**src/rtl/bus_arbit_rr.sv**
```systemverilog
// bus_arbit_rr: N-master round-robin bus arbiter with a registered one-hot grant.
// The current owner keeps the bus for as long as its request stays high. When it
// lets go, the bus moves straight to the next requester in circular order, with
// no dead cycle in between.
// Optional feature: define BUS_ARBIT_TIMEOUT_EN to force a handover after
// MAX_HOLD consecutive grant cycles whenever another master is waiting.
module bus_arbit_rr #(
  parameter int NUM_MASTERS = 4,
  parameter int MAX_HOLD    = 16
) (
  input  logic                           clk,
  input  logic                           reset,
  input  logic [NUM_MASTERS-1:0]         m_req,
  output logic [NUM_MASTERS-1:0]         m_grant,
  output logic                           grant_valid,
  output logic [$clog2(NUM_MASTERS)-1:0] grant_id,
  output logic                           timeout_evt
);

  localparam int ID_W = $clog2(NUM_MASTERS);
`ifdef BUS_ARBIT_TIMEOUT_EN
  localparam int CNT_W = $clog2(MAX_HOLD) + 1;
`endif

  // Reject parameter values outside the supported range when the design is elaborated.
  if (NUM_MASTERS < 2 || NUM_MASTERS > 16 || MAX_HOLD < 2 || MAX_HOLD > 256) begin : g_param_check
    $error("bus_arbit_rr: NUM_MASTERS must be 2..16 and MAX_HOLD must be 2..256");
  end

  typedef enum logic {
    IDLE  = 1'b0,
    OWNED = 1'b1
  } state_t;

  state_t                 state_q;
  logic [NUM_MASTERS-1:0] grant_q;
  logic                   valid_q;
  logic [ID_W-1:0]        id_q;
  logic [ID_W-1:0]        lastId_q;
`ifdef BUS_ARBIT_TIMEOUT_EN
  logic [CNT_W-1:0]       holdCnt_q;
  logic                   timeout_q;
`endif

  logic [NUM_MASTERS-1:0] candReq;
  logic [ID_W-1:0]        scanIdx;
  logic                   winFound;
  logic [ID_W-1:0]        winId;
  logic [NUM_MASTERS-1:0] winOneHot;
  logic                   ownerReq;
  logic                   forceRelease;

  // Circular priority scan that starts one past the last owner. The current
  // owner is masked out of the scan. When the owner has dropped its request, the
  // mask changes nothing. On a forced release, the mask keeps the bus from
  // handing straight back to the same master.
  always_comb begin
    candReq  = m_req & ~grant_q;
    scanIdx  = '0;
    winFound = 1'b0;
    winId    = '0;
    for (int k = 0; k < NUM_MASTERS; k++) begin
      scanIdx = ID_W'((int'(lastId_q) + 1 + k) % NUM_MASTERS);
      if (!winFound && candReq[scanIdx]) begin
        winFound = 1'b1;
        winId    = scanIdx;
      end
    end
  end

  // One-hot form of the scan winner, plus the owner's live request bit.
  always_comb begin
    winOneHot        = '0;
    winOneHot[winId] = 1'b1;
    ownerReq         = |(m_req & grant_q);
  end

  // A forced release needs three things: a saturated hold counter, an owner
  // that still wants the bus, and another master waiting.
`ifdef BUS_ARBIT_TIMEOUT_EN
  always_comb begin
    forceRelease = ownerReq && winFound && (holdCnt_q == CNT_W'(MAX_HOLD));
  end
`else
  always_comb begin
    forceRelease = 1'b0;
  end
`endif

  // Arbitration FSM. Every output comes straight from a register updated here.
  always_ff @(posedge clk) begin
    if (reset) begin
      state_q   <= IDLE;
      grant_q   <= '0;
      valid_q   <= 1'b0;
      id_q      <= '0;
      lastId_q  <= ID_W'(NUM_MASTERS - 1);
`ifdef BUS_ARBIT_TIMEOUT_EN
      holdCnt_q <= '0;
      timeout_q <= 1'b0;
`endif
    end else begin
`ifdef BUS_ARBIT_TIMEOUT_EN
      timeout_q <= 1'b0;
`endif
      case (state_q)
        IDLE: begin
          if (winFound) begin
            state_q   <= OWNED;
            grant_q   <= winOneHot;
            valid_q   <= 1'b1;
            id_q      <= winId;
            lastId_q  <= winId;
`ifdef BUS_ARBIT_TIMEOUT_EN
            holdCnt_q <= CNT_W'(1);
`endif
          end
        end
        OWNED: begin
          if (!ownerReq && !winFound) begin
            state_q   <= IDLE;
            grant_q   <= '0;
            valid_q   <= 1'b0;
            id_q      <= '0;
`ifdef BUS_ARBIT_TIMEOUT_EN
            holdCnt_q <= '0;
`endif
          end else if (!ownerReq || forceRelease) begin
            grant_q   <= winOneHot;
            valid_q   <= 1'b1;
            id_q      <= winId;
            lastId_q  <= winId;
`ifdef BUS_ARBIT_TIMEOUT_EN
            holdCnt_q <= CNT_W'(1);
            timeout_q <= forceRelease;
`endif
          end else begin
`ifdef BUS_ARBIT_TIMEOUT_EN
            if (holdCnt_q != CNT_W'(MAX_HOLD)) begin
              holdCnt_q <= holdCnt_q + CNT_W'(1);
            end
`endif
          end
        end
      endcase
    end
  end

  assign m_grant     = grant_q;
  assign grant_valid = valid_q;
  assign grant_id    = id_q;
`ifdef BUS_ARBIT_TIMEOUT_EN
  assign timeout_evt = timeout_q;
`else
  assign timeout_evt = 1'b0;
`endif

endmodule

```
**config.mk**
```make
export PLATFORM = asap7
export DESIGN_NAME = bus_arbit_rr
export DESIGN_NICKNAME = d
export VERILOG_FILES = /design/src/rtl/bus_arbit_rr.sv
export SDC_FILE = /design/constraint.sdc
export NUM_CORES = 1
export LEC_CHECK = 0
export BUFFER_PORTS_ARGS = -buffer_cell BUFx2_ASAP7_75t_R
export CAP_MARGIN = 5
export CORE_MARGIN = 1.2
export CORE_UTILIZATION = 40
export CORNER = TC
export DETAILED_ROUTE_END_ITERATION = 10
export PLACE_DENSITY_LB_ADDON = 0.2
export REMOVE_ABC_BUFFERS = 1
export SYNTH_ARGS = -nofsm -noshare
export SYNTH_HDL_FRONTEND = slang
export SYNTH_SLANG_ARGS = --single-unit
```
**constraint.sdc**
```tcl
# times in ps, capacitances in fF
create_clock -name clk -period 280 [get_ports clk]
set_input_delay 56 -clock clk [delete_from_list [all_inputs] [get_ports clk]]
set_output_delay 56 -clock clk [all_outputs]
set_load 2 [all_outputs]
```
======== Yosys cells after proc, flatten, opt, wreduce, memory -nomap -nowiden ========
Cells that the tools add are included.
storage, ports and cells
  flip-flop bits (word level) ............. 10
  output and inout port bits .............. 8
cells by class
  add/sub/neg operators ................... 4
  $lt $le $gt $ge ......................... 6
  equality and inequality tests ........... 4
  multiplexer cells ....................... 35
  bitwise logic cells ..................... 4
  reductions and logical operators ........ 13
operator list
  cell                   count
  $mux W2                8
  $lt A2 B3 Y1 const B   5
  $mux W1                14
  $mux W4                3
  $and A4 B4 Y4          2
  $bmux W1 S2            4
  $pmux W2 S2            2
  $pmux W4 S2            1
  $add A2 B2 Y2 const B  3
  $ne A2 B2 Y1 const B   3
  $logic_and A1 B1 Y1    5
  $logic_not A1 Y1       5
  $not A4 Y4             1
  $pmux W1 S2            2
  $reduce_or A4 Y1       1
  $ne A3 B2 Y1 const B   1
  $reduce_and A3 Y1      1
  $add A2 B1 Y2 const B  1
  $demux W1 S2           1
  $ge A2 B1 Y1 const B   1
  $reduce_and A2 Y1      1
  $not A1 Y1             1

======== Depth between registers and ports, before layout ========
Gate-level depths: netlist of the first run.
  depth in word-level cells ............... 21
  depth in mapped cells ................... 6

======== Worst setup path after synthesis of the first run ========
No wires, ideal clock.
  kind .................................... register to register
  start ................................... register grant_q[3] (netlist: m_grant[3])
  end ..................................... register grant_q[0] (netlist: m_grant[0])
  library setup time ...................... 21.2 ps
  arrival time ............................ 213.8 ps
  required time ........................... 258.8 ps
  setup slack ............................. 45.0 ps
  cell stages (with the launch flop) ...... 6
  clock period less this slack ............ 235.0 ps
  cells stage by stage .................... DFFHQNx1 -> AND2x2 -> AO21x1 -> AO32x2 -> OR4x1 -> AOI21x1
on the way
  word-level cells in the longest chain between the ends .. 21
  elaborated cells on any way between the ends .. 41
  classes of those cells .................. order compare (2); eq/ne (2); mux (22); bitwise (3); reduce/logical (12)
RTL lines
  element                                                             RTL line  RTL
  from (decl)                                                         36        logic [NUM_MASTERS-1:0] grant_q;
  from (signal assigned)                                              110       grant_q <= winOneHot;
  from (signal assigned)                                              129       grant_q <= winOneHot;
  $not A4 Y4                                                          58        candReq = m_req & ~grant_q;
  $and A4 B4 Y4                                                       58
  $bmux W1 S2                                                         64        if (!winFound && candReq[scanIdx]) begin
  $mux W1 (not written as such)                                       64
  $mux W1                                                             64
  $logic_not A1 Y1                                                    64
  $logic_and A1 B1 Y1                                                 64
  $mux W1                                                             64
  [... 5 more ...]                                                    --
  $mux W2                                                             64
  $lt A2 B3 Y1 (not written as such) or $ge A2 B1 Y1 (tied branches)  74        winOneHot[winId] = 1'b1;
  $logic_and A1 B1 Y1 (not written as such)                           74
  $mux W1 (not written as such)                                       74
  $demux W1 S2                                                        74
  $mux W4                                                             128       end else if (!ownerReq || forceRelease) begin
  $mux W4                                                             120       if (!ownerReq && !winFound) begin
  $pmux W4 S2                                                         106       case (state_q)
Parallel ways exist; a longest one is shown, timed or not. The select of a mux whose other input is x is not followed.
A chain may end at the register's enable or synchronous reset.

======== Worst setup path in the final report of the first run ========
  start ................................... register grant_q[2] (netlist: m_grant[2])
  end ..................................... register grant_q[1] (netlist: m_grant[1])
The elaborated chain is that of the path after synthesis.

==> impl_metrics.toml, run 1 <==
[critical_path]
critPathRequiredTime_ps = 316
crit_type = "flip-flop to flip-flop"
arrival_ps = 281
cp-start-kind = "flip-flop"
cp_slowest_stage_delay_ps = 78
crit_fanout = 7
cp-end-kind = "flip-flop"
crit_chain = "AOI22x1, AO21x1, OA31x2, NOR2x1, AO33x2"
slowest_stage = "DFFHQNx1"

[yosys]
synthesis.area_um2 = 10.0
synth_comb_area_leader = "compound AO/OA/AOI/OAI gates"
syn-instance-count = 77
synth_xor_area_frac = 0
synth.avg_cell_area_um2 = 0.130
synth_fa_ha_area_frac = 0
synth-compound-area-share = 0.429
synth-simple-area-share = 0.176
netlist-cell-type-count = 31
ys_warn_count = 1
seq_area_frac_synth = 0.291
synth_seq_cells = 10

[power]
p_sw_frac = 0.384
vdd_drop_max_mv = 4.63
p_switching_uw = 64.2
p_clk_frac = 0.147
comb_power_share = 0.453
leakage_nw = 8.55
p_seq_frac = 0.399
power_density_nw_per_um2 = 14300
p_total_uw = 167
internal_power_uw = 103

[place]
place_hpwl_um = 160
gp_congestion = 0.487
port_buffers = 12

[grt]
grt_usage = 0.0499
grt_pass1_wl_um = 326
grt_max_degree = 9
grt_pass1_vias = 731
grt-ovfl-total = 0

[drt]
drt_iter0_markers = 18
routed_wl_um = 202
m2_length_um = 74
drt_pass1_iterations = 2
dr_wl_m3_um = 98
vias_per_cell = 6.44
vias = 786
drc = 0
post_drt_wl_per_cell_um = 1.66
top_layer_used = "M5"
m4_length_um = 17
postRouteAntennaNets = 0

[floorplanning]
core_um2 = 22.6
die_y_um = 7.40
die_x_um = 7.40
die-area_um2 = 54.8
initial_core_util = 0.444
ios = 14
rows = 17

[timing]
whs_ps = 40.1
finalClockSkew_ps = 1.98
fin_setup_tns_ps = 0
tightestPinTransition_ps = 67.5
period_needed_ps = 245
rsz0062_at_grt = "false"
finalHoldViolations = 0
setup_viol = 0
period_share = 0.874
clock.fmax_mhz = 4090
slew_violations = 0
slew-limit-headroom = 0.789

[layout]
fin_util = 0.517
area_delta_synth_final_pct = 16.5
drive_gt1_frac = 0.443
num_antenna_cells = 0
final_cell_mix = "BUFx2, DFFHQNx1, INVx1"
layout_commonest_cell = "BUFx2"
layout.nets = 96

[cts]
cts_hold_buffers = 0
cts_resized = 0
cts_setup_buffers = 0
cts_tree = "built"
cts_sinks = 10
clk_latency_ps = 39
cts_max_path_buffers = 2
cts-root-buf = "BUFx2"
htreeDepth = 1
cts_made_buffers = 3
path_clk_slew_ps = 19

[job]
maxCapViolations = 0

[hold_path]
hp-class = "input pin to flip-flop"

[run_status]
status = "finished, final reports clean"
## worst paths after layout
check | endpoint | from | depth (start not counted) | slack [ps]
hold reg to reg | grant_id[1] | grant_id[1] | 1 | 59
hold / removal | state_q | reset | 2 | 40
setup / recovery | m_grant[1] | m_grant[2] | 5 | 35
setup reg to reg | m_grant[1] | m_grant[2] | 5 | 35
## area by class of cell
type | instances | area [µm²]
fill | 132 | 10.9
multi-input combinational | 51 | 6.07
sequential | 10 | 2.92
tap | 34 | 0.991
timing repair buffer | 12 | 0.875
inverter | 11 | 0.554
clock buffer | 3 | 0.219
tie | 1 | 0.0437
## per-stage QoR
step	instance area (µm²)	setup slack (ps)	instances
floorplan	9.58	45.3	73
global placement	11.4	33.2	119
detailed placement	11.4	32.4	119
CTS	11.7	37.0	122
global route	11.7	28.6	122
finish	11.7	35.4	122
## power groups by stage
stage          registers, mW  logic, mW  clock network (mW)
2_1_floorplan         0.0669     0.0605                   0
3_3_place_gp          0.0684     0.0750                   0
3_5_place_dp          0.0684     0.0751                   0
4_1_cts               0.0668     0.0757              0.0251
5_1_grt               0.0674     0.0797              0.0265
6_report              0.0668     0.0758              0.0246
## sequential cells by signal (all words and copies together), names as in the netlist
register / count
state_q: 1
lastId_q: 2
grant_id: 2
grant_valid: 1
m_grant: 4
## per-layer routing
metal | vias to the layer above | global-route usage
M7 | - | 0
M6 | 0 | 0
M5 | 0 | 0.0278
M4 | 13 | 0.0247
M3 | 45 | 0.0969
M2 | 427 | 0.0960
M1 | 301 | -
## synthesized netlist by cell type, drive strengths merged
library cell  count  area [µm²]
INV              11       0.554
DFFHQN           10        2.92
AND2              6       0.525
AO21              6       0.525
NAND2             6       0.525
AOI22             4       0.583
BUF               4       0.437
AOI211            3       0.525
AOI21             3       0.350
OA21              3       0.306
AO22              2       0.277
AO31              2       0.467
AO32              2       0.248
AO33              2       0.292
OA211             2       0.233
AND3              1      0.0875
AND4              1       0.102
AO221             1       0.160
NAND3             1       0.160
NOR2              1      0.0875
OA31              1       0.219
OAI21             1       0.117
OR2               1      0.0875
OR3               1      0.0875
OR4               1       0.102
TIELO             1      0.0437
## kinds of logic (layout without fill, tap and decap cells)
group	count (synthesis)	after routing
AND/OR/NAND/NOR	19	19
AO/OA/AOI/OAI	32	32
flip-flops	10	10
other	1	1
buffers and inverters	15	26
## critical path, delay by kind of cell, from the launching register on
family / cells / cell delay [ps]
compound gates: 4 / 140
flops: 1 / 78
simple gates: 1 / 22
Note: power is estimated with default switching activity, not from simulation.
==> run 2, diff against run 1 <==
--- a/config.mk
+++ b/config.mk
@@ -8,10 +8,10 @@
 export BUFFER_PORTS_ARGS = -buffer_cell BUFx2_ASAP7_75t_R
 export CAP_MARGIN = 5
 export CORE_MARGIN = 1.2
-export CORE_UTILIZATION = 40
+export CORE_UTILIZATION = 43
 export CORNER = TC
 export DETAILED_ROUTE_END_ITERATION = 10
-export PLACE_DENSITY_LB_ADDON = 0.2
+export PLACE_DENSITY = 0.65
 export REMOVE_ABC_BUFFERS = 1
 export SYNTH_ARGS = -nofsm -noshare
 export SYNTH_HDL_FRONTEND = slang
==> run 2 against run 1 <==
  * Total power grew 4.7%
  * Highest routed layer unchanged
  * Worst hold slack lost 4.0 ps
  * First-iteration DRC count grew 5.6%
  * Sequential share of layout area shrank 0.25 points
  * Clock power grew 35%
  * Critical path type unchanged
  * Critical path depth is the same
  * Global-route usage grew 0.088 points
==> impl_metrics.toml, run 2 (synthesis results as in run 1) <==
[cts]
cts_made_buffers = 3
path_clk_slew_ps = 23
cts_sinks = 10
cts_resized = 0
cts-root-buf = "BUFx2"
htreeDepth = 1
cts_tree = "built"
cts_hold_buffers = 0
cts_max_path_buffers = 2
cts_setup_buffers = 0
clk_latency_ps = 41

[critical_path]
cp-start-kind = "flip-flop"
arrival_ps = 284
crit_fanout = 7
regToRegSetupSlack_ps = 35
crit_type = "flip-flop to flip-flop"
cp-end-kind = "flip-flop"
timing.rr.start = "m_grant[2]"
ff2ff_path_depth = 5
r2r_end = "m_grant[1]"
critPathRequiredTime_ps = 319
crit_path_end = "m_grant[1]"
timing.critical_path.from = "m_grant[2]"

[grt]
grt_usage = 0.0508
grt_max_degree = 9
grt_pass1_vias = 737
grt-ovfl-total = 0
grt_pass1_wl_um = 324

[timing]
fin_setup_tns_ps = 0
slew_violations = 0
tightestPinTransition_ps = 68.3
period_share = 0.875
setup_viol = 0
finalClockSkew_ps = 3.75
clock.fmax_mhz = 4080
slew-limit-headroom = 0.786
period_needed_ps = 245
rsz0062_at_grt = "false"
finalHoldViolations = 0

[drt]
m2_length_um = 76
vias = 761
routed_wl_um = 195
drt_iter0_markers = 19
post_drt_wl_per_cell_um = 1.59
drc = 0
m4_length_um = 14
drt_pass1_iterations = 2
vias_per_cell = 6.19
postRouteAntennaNets = 0
dr_wl_m3_um = 92

[floorplanning]
ios = 14
initial_core_util = 0.459
core_um2 = 21.8
die_y_um = 7.23
rows = 17
die_x_um = 7.23
die-area_um2 = 52.2

[layout]
layout.nets = 96
layout_commonest_cell = "BUFx2"
largest_reg_flops = 4
final.fill_count = 130
num_antenna_cells = 0
drive_gt1_frac = 0.449
final_cell_mix = "BUFx2, DFFHQNx1, INVx1"
area_delta_synth_final_pct = 17.6
fin_area_um2 = 11.8

[place]
dpl_cell_area_um2 = 11.4
port_buffers = 12
place_hpwl_um = 161
gp_congestion = 0.480

[hold_path]
hp-class = "input pin to flip-flop"

[power]
leakage_nw = 8.69
vdd_drop_max_mv = 4.52
power_density_nw_per_um2 = 14900

[job]
maxCapViolations = 0

[run_status]
status = "finished, final reports clean"
==> run 2: cell types whose count changed in the layout (fill, tap and decap cells not counted), sizes merged <==
cell and change:
BUF +1
==> run 2: cell type report <==
class / instances / area, µm² / area share
flip-flops and latches: 10 / 2.92 / 0.248
clock buffers: 4 / 0.335 / 0.0285
well taps: 34 / 0.991 / 0.0842
repair buffers: 12 / 0.875 / 0.0743
tie cells: 1 / 0.0437 / 0.00371
multi-input cells: 51 / 6.07 / 0.515
inverters: 11 / 0.554 / 0.0470
==> run 2: stage by stage <==
stage	setup slack [ps]	util	std cells	hold WS, ps	power [mW]
final	35.1	0.540	123	36.1	0.175
after global routing	27.1	0.540	123	36.6	0.182
after CTS	36.9	0.540	123	36.4	0.175
after detailed placement	33.1	0.525	119	59.0	0.144
after global placement	33.2	0.525	119	58.4	0.143
after floorplan	45.3	-	73	50.7	0.127
==> run 2: where the power goes <==
part	switching, mW	leakage, nW	internal, mW	total [mW]
registers	0.0110	2.26	0.0556	0.0666
logic	0.0392	6.09	0.0362	0.0754
clock network	0.0156	0.341	0.0175	0.0331
total	0.0658	8.69	0.109	0.175
==> run 2: worst min path at each step <==
stage	start	end	slack, ps	cells past startpoint
after floorplan	reset	m_grant[0]	51	1
after global placement	grant_valid	grant_valid	58	1
after detailed placement	grant_valid	grant_valid	59	1
after CTS	reset	m_grant[0]	36	2
after global routing	reset	m_grant[0]	37	2
final	reset	m_grant[0]	36	2
==> run 2: layer usage <==
metal  share of wire  up-vias  GRT usage
M3              0.47       40     0.0952
M6                 0        0          0
M2              0.39      405      0.108
M5             0.056        0     0.0267
M4             0.072       14     0.0203
M1                 -      302          -
M7                 0        -          0
==> run 2: critical path: stages (launching register included) <==
cell	delay [ps]
DFFHQNx1	79
AOI22x1	35
AO21x1	23
OA31x2	41
NOR2x1	22
AO33x2	41
==> run 3, diff against run 2 <==
--- a/config.mk
+++ b/config.mk
@@ -10,6 +10,7 @@
 export CORE_MARGIN = 1.2
 export CORE_UTILIZATION = 43
 export CORNER = TC
+export CTS_BUF_LIST = BUFx8_ASAP7_75t_R
 export DETAILED_ROUTE_END_ITERATION = 10
 export PLACE_DENSITY = 0.65
 export REMOVE_ABC_BUFFERS = 1
==> run 3 against run 2 <==
  * Non-clock buffer count is the same
  * Clock skew shrank 2.4 ps
  * Worst setup slack better by 1.3 ps
  * First-iteration DRC count decreased by 37%
  * Cell area increased by 3.1%
  * Largest cell class unchanged
==> impl_metrics.toml, run 3 (synthesis results as in run 1) <==
[timing]
setup_viol = 0
tightestPinTransition_ps = 68.3
clock.fmax_mhz = 4100
slew_violations = 0
worst_slack_ps = 36.4
slew-limit-headroom = 0.786
period_needed_ps = 244
fin_setup_tns_ps = 0
period_share = 0.870
finalClockSkew_ps = 1.35
finalHoldViolations = 0
rsz0062_at_grt = "false"

[layout]
largest_reg_flops = 4
area_delta_synth_final_pct = 21.3
layout.nets = 96
final.fill_count = 125
drive_gt1_frac = 0.449
final_cell_mix = "BUFx2, DFFHQNx1, INVx1"
num_antenna_cells = 0
layout_commonest_cell = "BUFx2"

[place]
gp_congestion = 0.480
port_buffers = 12
detailedPlace.worstSlack_ps = 33.1
place_hpwl_um = 161

[grt]
grt-ovfl-total = 0
grt_usage = 0.0514
grt_pass1_vias = 736
grt_max_degree = 9
grt_pass1_wl_um = 324

[floorplanning]
die-area_um2 = 52.2
initial_core_util = 0.459
die_x_um = 7.23
ios = 14
core_um2 = 21.8
die_y_um = 7.23
rows = 17

[cts]
htreeDepth = 1
path_clk_slew_ps = 12
cts_sinks = 10
cts_max_path_buffers = 2
cts-root-buf = "BUFx8"
cts_tree = "built"
cts_resized = 0
cts_setup_buffers = 0
cts_hold_buffers = 0
clk_latency_ps = 42
cts_made_buffers = 3

[critical_path]
crit_path_end = "m_grant[1]"
regToRegSetupSlack_ps = 36
timing.rr.start = "m_grant[2]"
ff2ff_path_depth = 5
timing.critical_path.from = "m_grant[2]"
cp-start-kind = "flip-flop"
critPathRequiredTime_ps = 319
arrival_ps = 282
cp-end-kind = "flip-flop"
crit_fanout = 7
r2r_end = "m_grant[1]"
crit_type = "flip-flop to flip-flop"

[power]
p_total_uw = 208
leakage_nw = 9.30
power_density_nw_per_um2 = 17100
vdd_drop_max_mv = 6.32

[drt]
routed_wl_um = 195
drt_pass1_iterations = 2
post_drt_wl_per_cell_um = 1.59
drc = 0
postRouteAntennaNets = 0
vias = 758
drt_iter0_markers = 12
vias_per_cell = 6.16

[hold_path]
hp-class = "input pin to flip-flop"

[run_status]
status = "finished, final reports clean"

[job]
maxCapViolations = 0
==> run 3: final cells by class <==
type	instances	area (µm²)	area share
multi-input cells	51	6.07	0.499
flip-flops and latches	10	2.92	0.240
well taps	34	0.991	0.0816
repair buffers	12	0.875	0.0720
clock buffers	4	0.700	0.0576
inverters	11	0.554	0.0456
tie cells	1	0.0437	0.00360
==> run 3: stage by stage <==
| step | hold slack, ps | cell area, µm² | utilization | instances |
|---|---|---|---|---|
| after floorplan | 50.7 | 9.58 | - | 73 |
| after global placement | 58.4 | 11.4 | 0.525 | 119 |
| after detailed placement | 59.0 | 11.4 | 0.525 | 119 |
| after CTS | 37.4 | 12.1 | 0.557 | 123 |
| after global routing | 38.7 | 12.1 | 0.557 | 123 |
| final | 37.4 | 12.1 | 0.557 | 123 |
==> run 3: power by group <==
part / internal [mW] / switching [mW] / total [mW] / leakage, nW
sequential: 0.0562 / 0.0110 / 0.0672 / 2.26
clock: 0.0481 / 0.0169 / 0.0650 / 0.955
combinational: 0.0362 / 0.0392 / 0.0754 / 6.09
==> run 3: worst min-delay path by stage <==
| stage | from | end | slack [ps] | cells past startpoint |
|---|---|---|---|---|
| after floorplan | reset | m_grant[0] | 51 | 1 |
| after global placement | grant_valid | grant_valid | 58 | 1 |
| after detailed placement | grant_valid | grant_valid | 59 | 1 |
| after CTS | reset | m_grant[0] | 37 | 2 |
| after global routing | reset | m_grant[0] | 39 | 2 |
| final | reset | m_grant[0] | 37 | 2 |
==> run 3: metal layers <==
layer / part of all wire / GRT usage / vias to the layer above / routed length (µm)
M7: 0 / 0 / - / 0
M6: 0 / 0 / 0 / 0
M5: 0.056 / 0.0292 / 0 / 11
M4: 0.077 / 0.0203 / 14 / 15
M3: 0.47 / 0.0958 / 44 / 92
M2: 0.38 / 0.108 / 398 / 75
M1: - / - / 302 / -
==> run 3: worst max-delay path, stage by stage (launching register included) <==
cell and delay [ps]:
DFFHQNx1 76, AOI22x1 35, AO21x1 23, OA31x2 41, NOR2x1 22, AO33x2 41
